$ cat config.mk
export PLATFORM = asap7
export DESIGN_NAME = tile_priority_mixer_flat
export DESIGN_NICKNAME = d
export VERILOG_FILES = /design/src/rtl/tile_priority_mixer_pkg.sv /design/src/rtl/tile_priority_mixer_if.sv /design/src/rtl/tile_priority_mixer_select.sv /design/src/rtl/tile_priority_mixer.sv /design/src/flat_wrapper.sv
export SDC_FILE = /design/constraint.sdc
export NUM_CORES = 1
export LEC_CHECK = 0
export BUFFER_PORTS_ARGS = -buffer_cell BUFx4_ASAP7_75t_R
export CAP_MARGIN = 20
export CORE_MARGIN = 1
export CORE_UTILIZATION = 45
export CORNER = BC
export CTS_CLUSTER_DIAMETER = 50
export CTS_CLUSTER_SIZE = 12
export DETAILED_ROUTE_END_ITERATION = 8
export PLACE_DENSITY = 0.74
export SYNTH_ARGS = -nofsm -noshare
export SYNTH_HDL_FRONTEND = slang
export SYNTH_SLANG_ARGS = --single-unit
$ cat constraint.sdc
# times in ps, capacitances in fF
create_clock -name CLK_6M -period 330 [get_ports CLK_6M]
set_input_delay 66 -clock CLK_6M [delete_from_list [all_inputs] [get_ports CLK_6M]]
set_output_delay 66 -clock CLK_6M [all_outputs]
set_load 5 [all_outputs]
$ cat src/rtl/tile_priority_mixer_pkg.sv
// Shared video definitions for the System86 tile/sprite mixing path.
// Contents: default transparent DT code, bus widths, the {PR,CL,DT} pixel tuple,
// the winner-source encoding and an opacity helper.
package system86_video_pkg;

  localparam int unsigned PAL_ADDR_W = 11;
  localparam int unsigned COLOR_W    = 8;
  localparam int unsigned PRI_W      = 3;
  localparam int unsigned DT_W       = 3;

  localparam logic [DT_W-1:0] DT_TRANSPARENT_DEF = 3'd7;

  typedef struct packed {
    logic [PRI_W-1:0]   pr;
    logic [COLOR_W-1:0] cl;
    logic [DT_W-1:0]    dt;
  } tile_px_t;

  typedef enum logic [1:0] {
    SRC_A,
    SRC_B,
    SRC_BG
  } win_src_e;

  function automatic logic px_opaque(input tile_px_t px, input logic [DT_W-1:0] dt_transp);
    return px.dt != dt_transp;
  endfunction

endpackage

$ cat src/rtl/tile_priority_mixer_if.sv
// Pixel-side bus of tile_priority_mixer: two CUS43 layer tuples, blanking,
// palette PROM address/data, background colour write port and mixed output.
// master: the surrounding video logic (drives layers, blanks, PAL_Q, BG write)
// slave : the mixer (drives PAL_ADDR, DOT, PRO)
interface tile_priority_mixer_if;
  import system86_video_pkg::*;

  logic                  HBLANK;
  logic                  VBLANK;
  logic [PRI_W-1:0]      A_PR;
  logic [COLOR_W-1:0]    A_CL;
  logic [DT_W-1:0]       A_DT;
  logic [PRI_W-1:0]      B_PR;
  logic [COLOR_W-1:0]    B_CL;
  logic [DT_W-1:0]       B_DT;
  logic [PAL_ADDR_W-1:0] PAL_ADDR;
  logic [COLOR_W-1:0]    PAL_Q;
  logic                  BG_WE;
  logic [COLOR_W-1:0]    BG_D;
  logic [COLOR_W-1:0]    DOT;
  logic [PRI_W-1:0]      PRO;

  modport master (
    output HBLANK, VBLANK, A_PR, A_CL, A_DT, B_PR, B_CL, B_DT, PAL_Q, BG_WE, BG_D,
    input  PAL_ADDR, DOT, PRO
  );

  modport slave (
    input  HBLANK, VBLANK, A_PR, A_CL, A_DT, B_PR, B_CL, B_DT, PAL_Q, BG_WE, BG_D,
    output PAL_ADDR, DOT, PRO
  );

endinterface

$ cat src/rtl/tile_priority_mixer_select.sv
// tile_layer_select: combinational winner pick between two {PR,CL,DT} tuples.
// Ports: i_a, i_b       input tuples (A wins ties)
//        o_sel_bg       neither tuple opaque
//        o_win_pr/cl/dt winning tuple fields (A's fields when o_sel_bg)
module tile_layer_select
  import system86_video_pkg::*;
#(
  parameter logic [DT_W-1:0] DT_TRANSPARENT = DT_TRANSPARENT_DEF
) (
  input  tile_px_t           i_a,
  input  tile_px_t           i_b,
  output logic               o_sel_bg,
  output logic [PRI_W-1:0]   o_win_pr,
  output logic [COLOR_W-1:0] o_win_cl,
  output logic [DT_W-1:0]    o_win_dt
);

  logic     w_a_op;
  logic     w_b_op;
  win_src_e w_src;

  assign w_a_op = px_opaque(i_a, DT_TRANSPARENT);
  assign w_b_op = px_opaque(i_b, DT_TRANSPARENT);

  always_comb begin
    w_src = SRC_BG;
    if (w_a_op && w_b_op) w_src = (i_b.pr > i_a.pr) ? SRC_B : SRC_A;
    else if (w_a_op)      w_src = SRC_A;
    else if (w_b_op)      w_src = SRC_B;
  end

  assign o_sel_bg = (w_src == SRC_BG);
  assign o_win_pr = (w_src == SRC_B) ? i_b.pr : i_a.pr;
  assign o_win_cl = (w_src == SRC_B) ? i_b.cl : i_a.cl;
  assign o_win_dt = (w_src == SRC_B) ? i_b.dt : i_a.dt;

endmodule

$ cat src/rtl/tile_priority_mixer.sv
// tile_priority_mixer: merges tile layers A/B into one colour index for the CLUT.
// Stage 1 registers the palette address and winner info, stage 2 registers
// DOT/PRO from PAL_Q, the background colour, or the blank value.
// Ports: CLK_6M  pixel clock
//        rst     synchronous active-low reset
//        bus     tile_priority_mixer_if.slave (layers, blanks, PROM, BG write, DOT/PRO)
module tile_priority_mixer
  import system86_video_pkg::*;
#(
  parameter logic [DT_W-1:0]    DT_TRANSPARENT = DT_TRANSPARENT_DEF,
  parameter logic [COLOR_W-1:0] BLANK_DOT      = 8'h00
) (
  input  logic                 CLK_6M,
  input  logic                 rst,
  tile_priority_mixer_if.slave bus
);

  tile_px_t              w_a;
  tile_px_t              w_b;
  logic                  w_sel_bg;
  logic [PRI_W-1:0]      w_win_pr;
  logic [COLOR_W-1:0]    w_win_cl;
  logic [DT_W-1:0]       w_win_dt;
  logic                  w_hb_rise;

  logic [PAL_ADDR_W-1:0] r_pal_addr;
  logic                  r_sel_bg;
  logic [PRI_W-1:0]      r_win_pr;
  logic                  r_blank;
  logic [COLOR_W-1:0]    r_dot;
  logic [PRI_W-1:0]      r_pro;
  logic [COLOR_W-1:0]    r_bg_pending;
  logic [COLOR_W-1:0]    r_bg_active;
  logic                  r_hblank_prev;

  assign w_a = '{pr: bus.A_PR, cl: bus.A_CL, dt: bus.A_DT};
  assign w_b = '{pr: bus.B_PR, cl: bus.B_CL, dt: bus.B_DT};

  tile_layer_select #(
    .DT_TRANSPARENT (DT_TRANSPARENT)
  ) u_select (
    .i_a      (w_a),
    .i_b      (w_b),
    .o_sel_bg (w_sel_bg),
    .o_win_pr (w_win_pr),
    .o_win_cl (w_win_cl),
    .o_win_dt (w_win_dt)
  );

  assign w_hb_rise = bus.HBLANK & ~r_hblank_prev;

  always_ff @(posedge CLK_6M) begin
    if (!rst) begin
      r_pal_addr    <= '0;
      r_sel_bg      <= 1'b0;
      r_win_pr      <= '0;
      r_blank       <= 1'b0;
      r_dot         <= '0;
      r_pro         <= '0;
      r_bg_pending  <= '0;
      r_bg_active   <= '0;
      r_hblank_prev <= 1'b0;
    end else begin
      // Stage 1. A fully transparent pixel leaves the PROM address untouched.
      if (!w_sel_bg) r_pal_addr <= {w_win_cl, w_win_dt};
      r_sel_bg <= w_sel_bg;
      r_win_pr <= w_win_pr;
      r_blank  <= bus.HBLANK | bus.VBLANK;

      // Stage 2. PAL_Q is the asynchronous PROM return of r_pal_addr.
      if (r_blank) begin
        r_dot <= BLANK_DOT;
        r_pro <= '0;
      end else if (r_sel_bg) begin
        r_dot <= r_bg_active;
        r_pro <= '0;
      end else begin
        r_dot <= bus.PAL_Q;
        r_pro <= r_win_pr;
      end

      // Background colour only switches at the start of horizontal blank so
      // a CPU write never splits a line; a write on that same edge goes straight through.
      r_hblank_prev <= bus.HBLANK;
      if (bus.BG_WE) r_bg_pending <= bus.BG_D;
      if (w_hb_rise) r_bg_active <= bus.BG_WE ? bus.BG_D : r_bg_pending;
    end
  end

  assign bus.PAL_ADDR = r_pal_addr;
  assign bus.DOT      = r_dot;
  assign bus.PRO      = r_pro;

endmodule

$ cat src/flat_wrapper.sv
// flat-port wrapper written by rule: the top's interface ports become plain ports
module tile_priority_mixer_flat import system86_video_pkg::*;
#(
  parameter logic [DT_W-1:0]    DT_TRANSPARENT = DT_TRANSPARENT_DEF,
  parameter logic [COLOR_W-1:0] BLANK_DOT      = 8'h00
)
  (CLK_6M, rst, bus_HBLANK, bus_VBLANK, bus_A_PR, bus_A_CL, bus_A_DT, bus_B_PR, bus_B_CL, bus_B_DT, bus_PAL_Q, bus_BG_WE, bus_BG_D, bus_PAL_ADDR, bus_DOT, bus_PRO);
  tile_priority_mixer_if bus_i ();
  input  logic CLK_6M;
  input  logic rst;
  input wire logic [$bits(bus_i.HBLANK)-1:0] bus_HBLANK;
  input wire logic [$bits(bus_i.VBLANK)-1:0] bus_VBLANK;
  input wire logic [$bits(bus_i.A_PR)-1:0] bus_A_PR;
  input wire logic [$bits(bus_i.A_CL)-1:0] bus_A_CL;
  input wire logic [$bits(bus_i.A_DT)-1:0] bus_A_DT;
  input wire logic [$bits(bus_i.B_PR)-1:0] bus_B_PR;
  input wire logic [$bits(bus_i.B_CL)-1:0] bus_B_CL;
  input wire logic [$bits(bus_i.B_DT)-1:0] bus_B_DT;
  input wire logic [$bits(bus_i.PAL_Q)-1:0] bus_PAL_Q;
  input wire logic [$bits(bus_i.BG_WE)-1:0] bus_BG_WE;
  input wire logic [$bits(bus_i.BG_D)-1:0] bus_BG_D;
  output wire logic [$bits(bus_i.PAL_ADDR)-1:0] bus_PAL_ADDR;
  output wire logic [$bits(bus_i.DOT)-1:0] bus_DOT;
  output wire logic [$bits(bus_i.PRO)-1:0] bus_PRO;
  assign bus_i.HBLANK = bus_HBLANK;
  assign bus_i.VBLANK = bus_VBLANK;
  assign bus_i.A_PR = bus_A_PR;
  assign bus_i.A_CL = bus_A_CL;
  assign bus_i.A_DT = bus_A_DT;
  assign bus_i.B_PR = bus_B_PR;
  assign bus_i.B_CL = bus_B_CL;
  assign bus_i.B_DT = bus_B_DT;
  assign bus_i.PAL_Q = bus_PAL_Q;
  assign bus_i.BG_WE = bus_BG_WE;
  assign bus_i.BG_D = bus_BG_D;
  assign bus_PAL_ADDR = bus_i.PAL_ADDR;
  assign bus_DOT = bus_i.DOT;
  assign bus_PRO = bus_i.PRO;
  tile_priority_mixer #(.DT_TRANSPARENT(DT_TRANSPARENT), .BLANK_DOT(BLANK_DOT)) u_core (.CLK_6M(CLK_6M), .rst(rst), .bus(bus_i));
endmodule
* Word level (Yosys, flattened, before mapping)
Index checks and enable logic that the tools add are counted.
** Word-level totals
- Register bits after elaboration :: 44
- Bits of input ports :: 49
- Output and inout port bits :: 22
- Word-level logic and storage cells :: 30
** Operators by class
- Order comparisons :: 1
- Equal/unequal tests :: 4
- Multiplexer cells :: 9
- Bitwise operators :: 4
- Reduce and logical (&&, ||, !) cells :: 3
** Operators with widths (number)
- two-way mux 8 bit :: 3
- two-way mux 2 bit :: 3
- two-way mux 3 bit :: 2
- inequality test 3 bit, second input constant :: 2
- greater-than comparator 3 bit :: 1
- OR reduction 3 bit :: 1
- == test 2 x 1 -> 1 bit, second input constant :: 1
- == test 2 bit, second input constant :: 1
- inverter 1 bit :: 2
- OR reduction 2 bit :: 1
- bitwise AND 1 bit :: 1
- logical AND 1 bit :: 1
- two-way mux 1 bit :: 1
- bitwise OR 1 bit :: 1

* Logic depth before layout (Yosys ltp)
- Word-level depth :: 6
- Gate-level depth with buffers :: 6
- Mapped depth without buffers :: 5

* Modules after synthesis
From an unflattened synthesis, not the netlist that was laid out.
** Unflattened totals
- Cells, all modules :: 267
- Area, all modules :: 33.782 µm²
** Modules (own cells, without submodules)
- tile_priority_mixer :: instances 1, cells an instance 179, area an instance 24.349 µm², seq. area each 12.830 µm²
- tile_layer_select :: instances 1, cells an instance 88, area an instance 9.433 µm², seq. area each 0.000 µm²

* Worst setup path before layout
Ideal clock, no wire load.
- Kind :: in2reg
- From :: input port bus_A_DT[2]
- To :: register u_core.r_pal_addr[2], in the netlist u_core.bus.PAL_ADDR[2]
- Setup time :: 15.0 ps
- Data arrival time :: 165.2 ps
- Data required time :: 315.0 ps
- Slack :: 149.8 ps
- Stages :: 6
- Path buffers :: 1
- Path through :: NAND3x2 OA21x2 BUFx4f OR2x2 AO32x1 OA21x2
** On the way
- Word-level cells in the longest chain between the ends :: 5
- Elaborated cells between the ends (all ways) :: 7
- Those cells by class :: eq/ne (3); mux (3); reduce/logical (1)
** RTL lines
- from (decl) :: line flat_wrapper.sv:15 : input wire logic [$bits(bus_i.A_DT)-1:0] bus_A_DT;
- inequality test 3 bit :: line tile_priority_mixer_pkg.sv:26 : return px.dt != dt_transp;
- two-way mux 2 bit / logical AND 1 bit (equally long branches) :: line tile_priority_mixer_select.sv:28, tile_priority_mixer_select.sv:27
- two-way mux 2 bit :: line tile_priority_mixer_select.sv:27 : if (w_a_op && w_b_op) w_src = (i_b.pr > i_a.pr) ? SRC_B : SRC_A;
- == test 2 x 1 -> 1 bit :: line tile_priority_mixer_select.sv:35 : assign o_win_dt = (w_src == SRC_B) ? i_b.dt : i_a.dt;
- two-way mux 3 bit :: line tile_priority_mixer_select.sv:35
- to (signal assigned) :: line tile_priority_mixer.sv:65 : if (!w_sel_bg) r_pal_addr <= {w_win_cl, w_win_dt};
- to (decl) :: line tile_priority_mixer.sv:26 : logic [PAL_ADDR_W-1:0] r_pal_addr;
Several ways; a longest one is shown, not always the timed one.
A chain may end at the register's enable or synchronous reset.

* Worst setup path after layout
- From :: register u_core.r_pal_addr[5], in the netlist u_core.bus.PAL_ADDR[5]
- To :: output port bus_PAL_ADDR[5]
** RTL lines
- to (decl) :: line flat_wrapper.sv:22 : output wire logic [$bits(bus_i.PAL_ADDR)-1:0] bus_PAL_ADDR;
No word-level cell between the ends.

==> results_dict.tcl <==
set metrics [dict create \
    start_util_pct 46.88 \
    cts_made_buffers 5 \
    first_global_vias 2119 \
    postRouteAntennaNets 0 \
    dieArea_um2 108.2 \
    worst_setup_path_end_kind "primary output" \
    reg2reg_slack_ps 185 \
    syn_area_per_cell_um2 0.1297 \
    slew_viol_final 0 \
    slowest_stage "DFFHQNx1" \
    syn-num-nets 294 \
    synth_comb_area_leader "compound AO/OA/AOI/OAI gates" \
    ys_ff_latch 44 \
    tritoncts "built" \
    timing_worst_setup_path_type "reg -> out" \
    top_level_ports 71 \
    areaGrowthSynthToFinish_pct 27.02 \
    fp.coreArea_um2 67.80 \
    track_usage_pct 6.671 \
    syn_inst 245 \
    drt-total-wl_um 584 \
    cts-resized-gates 0 \
    cts_setup_buffers 0 \
    drc 0 \
    htreeDepth 2 \
    finClkSkew_ps 3.816 \
    synth_cell_types 28 \
    die_h_um 10.40 \
    final.setup.tns_ps 0 \
    vias_per_cell 6.283 \
    final_core_util_pct 59.55 \
    holdBufCountCts 0 \
    setup_viol 0 \
    routed_wire_length_per_instance_um 1.587 \
    clock_latency_ps 42 \
    nFillCells 385 \
    synthSimpleGateAreaFrac_pct 23.90 \
    fin_crit_ps 184.2 \
    synthAdderAreaFrac_pct 0 \
    io_buffers 70 \
    hold_violations 0 \
    power_leakage_nw 24.83 \
    worstPathRequired_ps 264 \
    num_rows 30 \
    netlist_top_cells_area "DFFHQNx1, AO21x1, AND2x2, NOR2x1, AND3x1" \
    drive_gt1_share_pct 45.45 \
    worst_pin_slew_ps 115.8 \
    die_x_um 10.40 \
    grt_pass1_wl_um 950 \
    crit_chain "INVx1 -> BUFx4" \
    yosysMostFrequentCell "DFFHQNx1" \
    drv_cap 0 \
    fmax_mhz 5429 \
    path_clk_slew_ps 33 \
    ys_async_sr_fraction_pct 0 \
    startpoint_type "flip-flop" \
    hpwl_um 437.3 \
    synth_xor_area_share_pct 0 \
    vdd_drop_max_mv 3.032 \
    routabilityCongestion 0.5385 \
    status "completed" \
    min_path_type "reg -> reg" \
    yosysTopAreaCell "DFFHQNx1" \
    fin_cells 368 \
    critPathMaxFanout 2 \
    cp_top_family "flip-flops" \
    max_slew_margin_pct 63.82 \
    grt-ovfl-total 0 \
    synth_ff_type "DFFHQNx1" \
    rsz0062_at_grt "false" \
    cp_data_arrival_time_ps 118 \
    path_buf_inv 2 \
    cpPeakStageDelay_ps 46 \
    yosysWarningCount 1 \
    clock_path_buffers 2 \
    placedCellCount 360 \
    fin_nets 356 \
    ys_top_cells_by_count "DFFHQNx1, AO21x1, INVx1, AND2x2, NOR2x1" \
    yosysSeqAreaShare_pct 40.37 \
    dr.pass1.iters 2 \
    cts_root_buffer "BUFx2" \
    cts.sinks 44 \
    n_antenna_cell 0 \
    via_count 2312 \
    synth_area_um2 31.78 \
    grt_max_degree 47 \
    synth_compound_area_share_pct 27.43 \
    final.period_utilization_pct 55.82 \
    power_density_nw_per_um2 11960 \
    drt-initial-drc-count 84 \
    yosysTopAreaCellShare_pct 40.37 \
]
## flip-flops by register name, indices dropped and copies added, names as in the netlist
name / flops
u_core.r_win_pr: 3
u_core.bus.PRO: 3
u_core.r_hblank_prev: 1
u_core.r_bg_pending: 8
u_core.r_bg_active: 8
u_core.bus.DOT: 8
u_core.r_blank: 1
u_core.r_sel_bg: 1
u_core.bus.PAL_ADDR: 11
## final timing paths
kind / endpoint / depth (start not counted) / from
worst min register to register: u_core.bus.PRO[2]$_SDFF_PP0_ / 2 / u_core.r_win_pr[2]$_SDFF_PN0_
worst max register to register: u_core.bus.DOT[5]$_SDFF_PP0_ / 3 / u_core.r_sel_bg$_SDFF_PN0_
worst min-delay path: u_core.bus.PRO[2]$_SDFF_PP0_ / 2 / u_core.r_win_pr[2]$_SDFF_PN0_
worst max-delay path: bus_PAL_ADDR[5] / 2 / u_core.bus.PAL_ADDR[5]$_SDFFE_PN0N_
## worst reg2reg max path, stage delays in order, from the launching register on
cell,delay [ps]
DFFHQNx1,83
NOR2x1,22
AO21x1,15
AND3x1,18
## power by group
group / leakage [nW] / switching (mW) / internal, mW / total (mW)
logic: 16.9 / 0.0545 / 0.0626 / 0.117
clock network: 0.821 / 0.0751 / 0.0661 / 0.141
registers: 7.09 / 0.00748 / 0.217 / 0.225
## stage by stage
step | setup WS [ps] | power (mW) | area, um^2 | hold WS, ps
floorplan | 149.8 | 0.3085 | 31.78 | 36.89
global placement | 114.9 | 0.3482 | 39.38 | 39.35
detailed placement | 114.2 | 0.3489 | 39.38 | 39.28
CTS | 145.4 | 0.4849 | 40.37 | 37.41
global route | 141.2 | 0.4943 | 40.37 | 36.70
finish | 145.8 | 0.4829 | 40.37 | 37.68
## area by class of cell
cell class | instances | area (um^2) | area share [%]
Inverter | 27 | 1.341 | 3.323
Multi-Input combinational cell | 159 | 16.32 | 40.41
Sequential cell | 44 | 12.83 | 31.78
Timing Repair Buffer | 70 | 7.144 | 17.70
Tap cell | 60 | 1.750 | 4.334
Clock buffer | 6 | 0.8019 | 1.986
Clock inverter | 2 | 0.1895 | 0.4695
## kinds of logic (layout without fill, tap and decap cells)
| family | count (synthesis) | after routing |
|---|---|---|
| DFF | 44 | 44 |
| AOI/OAI and AO/OA | 80 | 80 |
| buffers and inverters | 42 | 105 |
| and+or+nand+nor | 79 | 79 |
## per-layer routing
| metal | vias to the layer above | track usage, % | routed length, um |
|---|---|---|---|
| M5 | 0 | 3.997 | 49 |
| M3 | 124 | 11.28 | 248 |
| M2 | 1185 | 15.02 | 235 |
| M4 | 49 | 2.846 | 50 |
| M1 | 954 | - | - |
| M6 | 0 | 0 | 0 |
| M7 | - | 0 | 0 |
## cells in the final DEF (no fill, tap or decap), drive strengths merged, types with 4 or more instances in the layout
cell type	instances
BUF	76
DFFHQN	44
AO21	37
INV	29
AND2	24
NOR2	19
AND3	18
OA211	12
NAND2	10
AO22	9
OA21	7
AOI21	4
AOI22	4
Power figures use the tool's default switching activity.
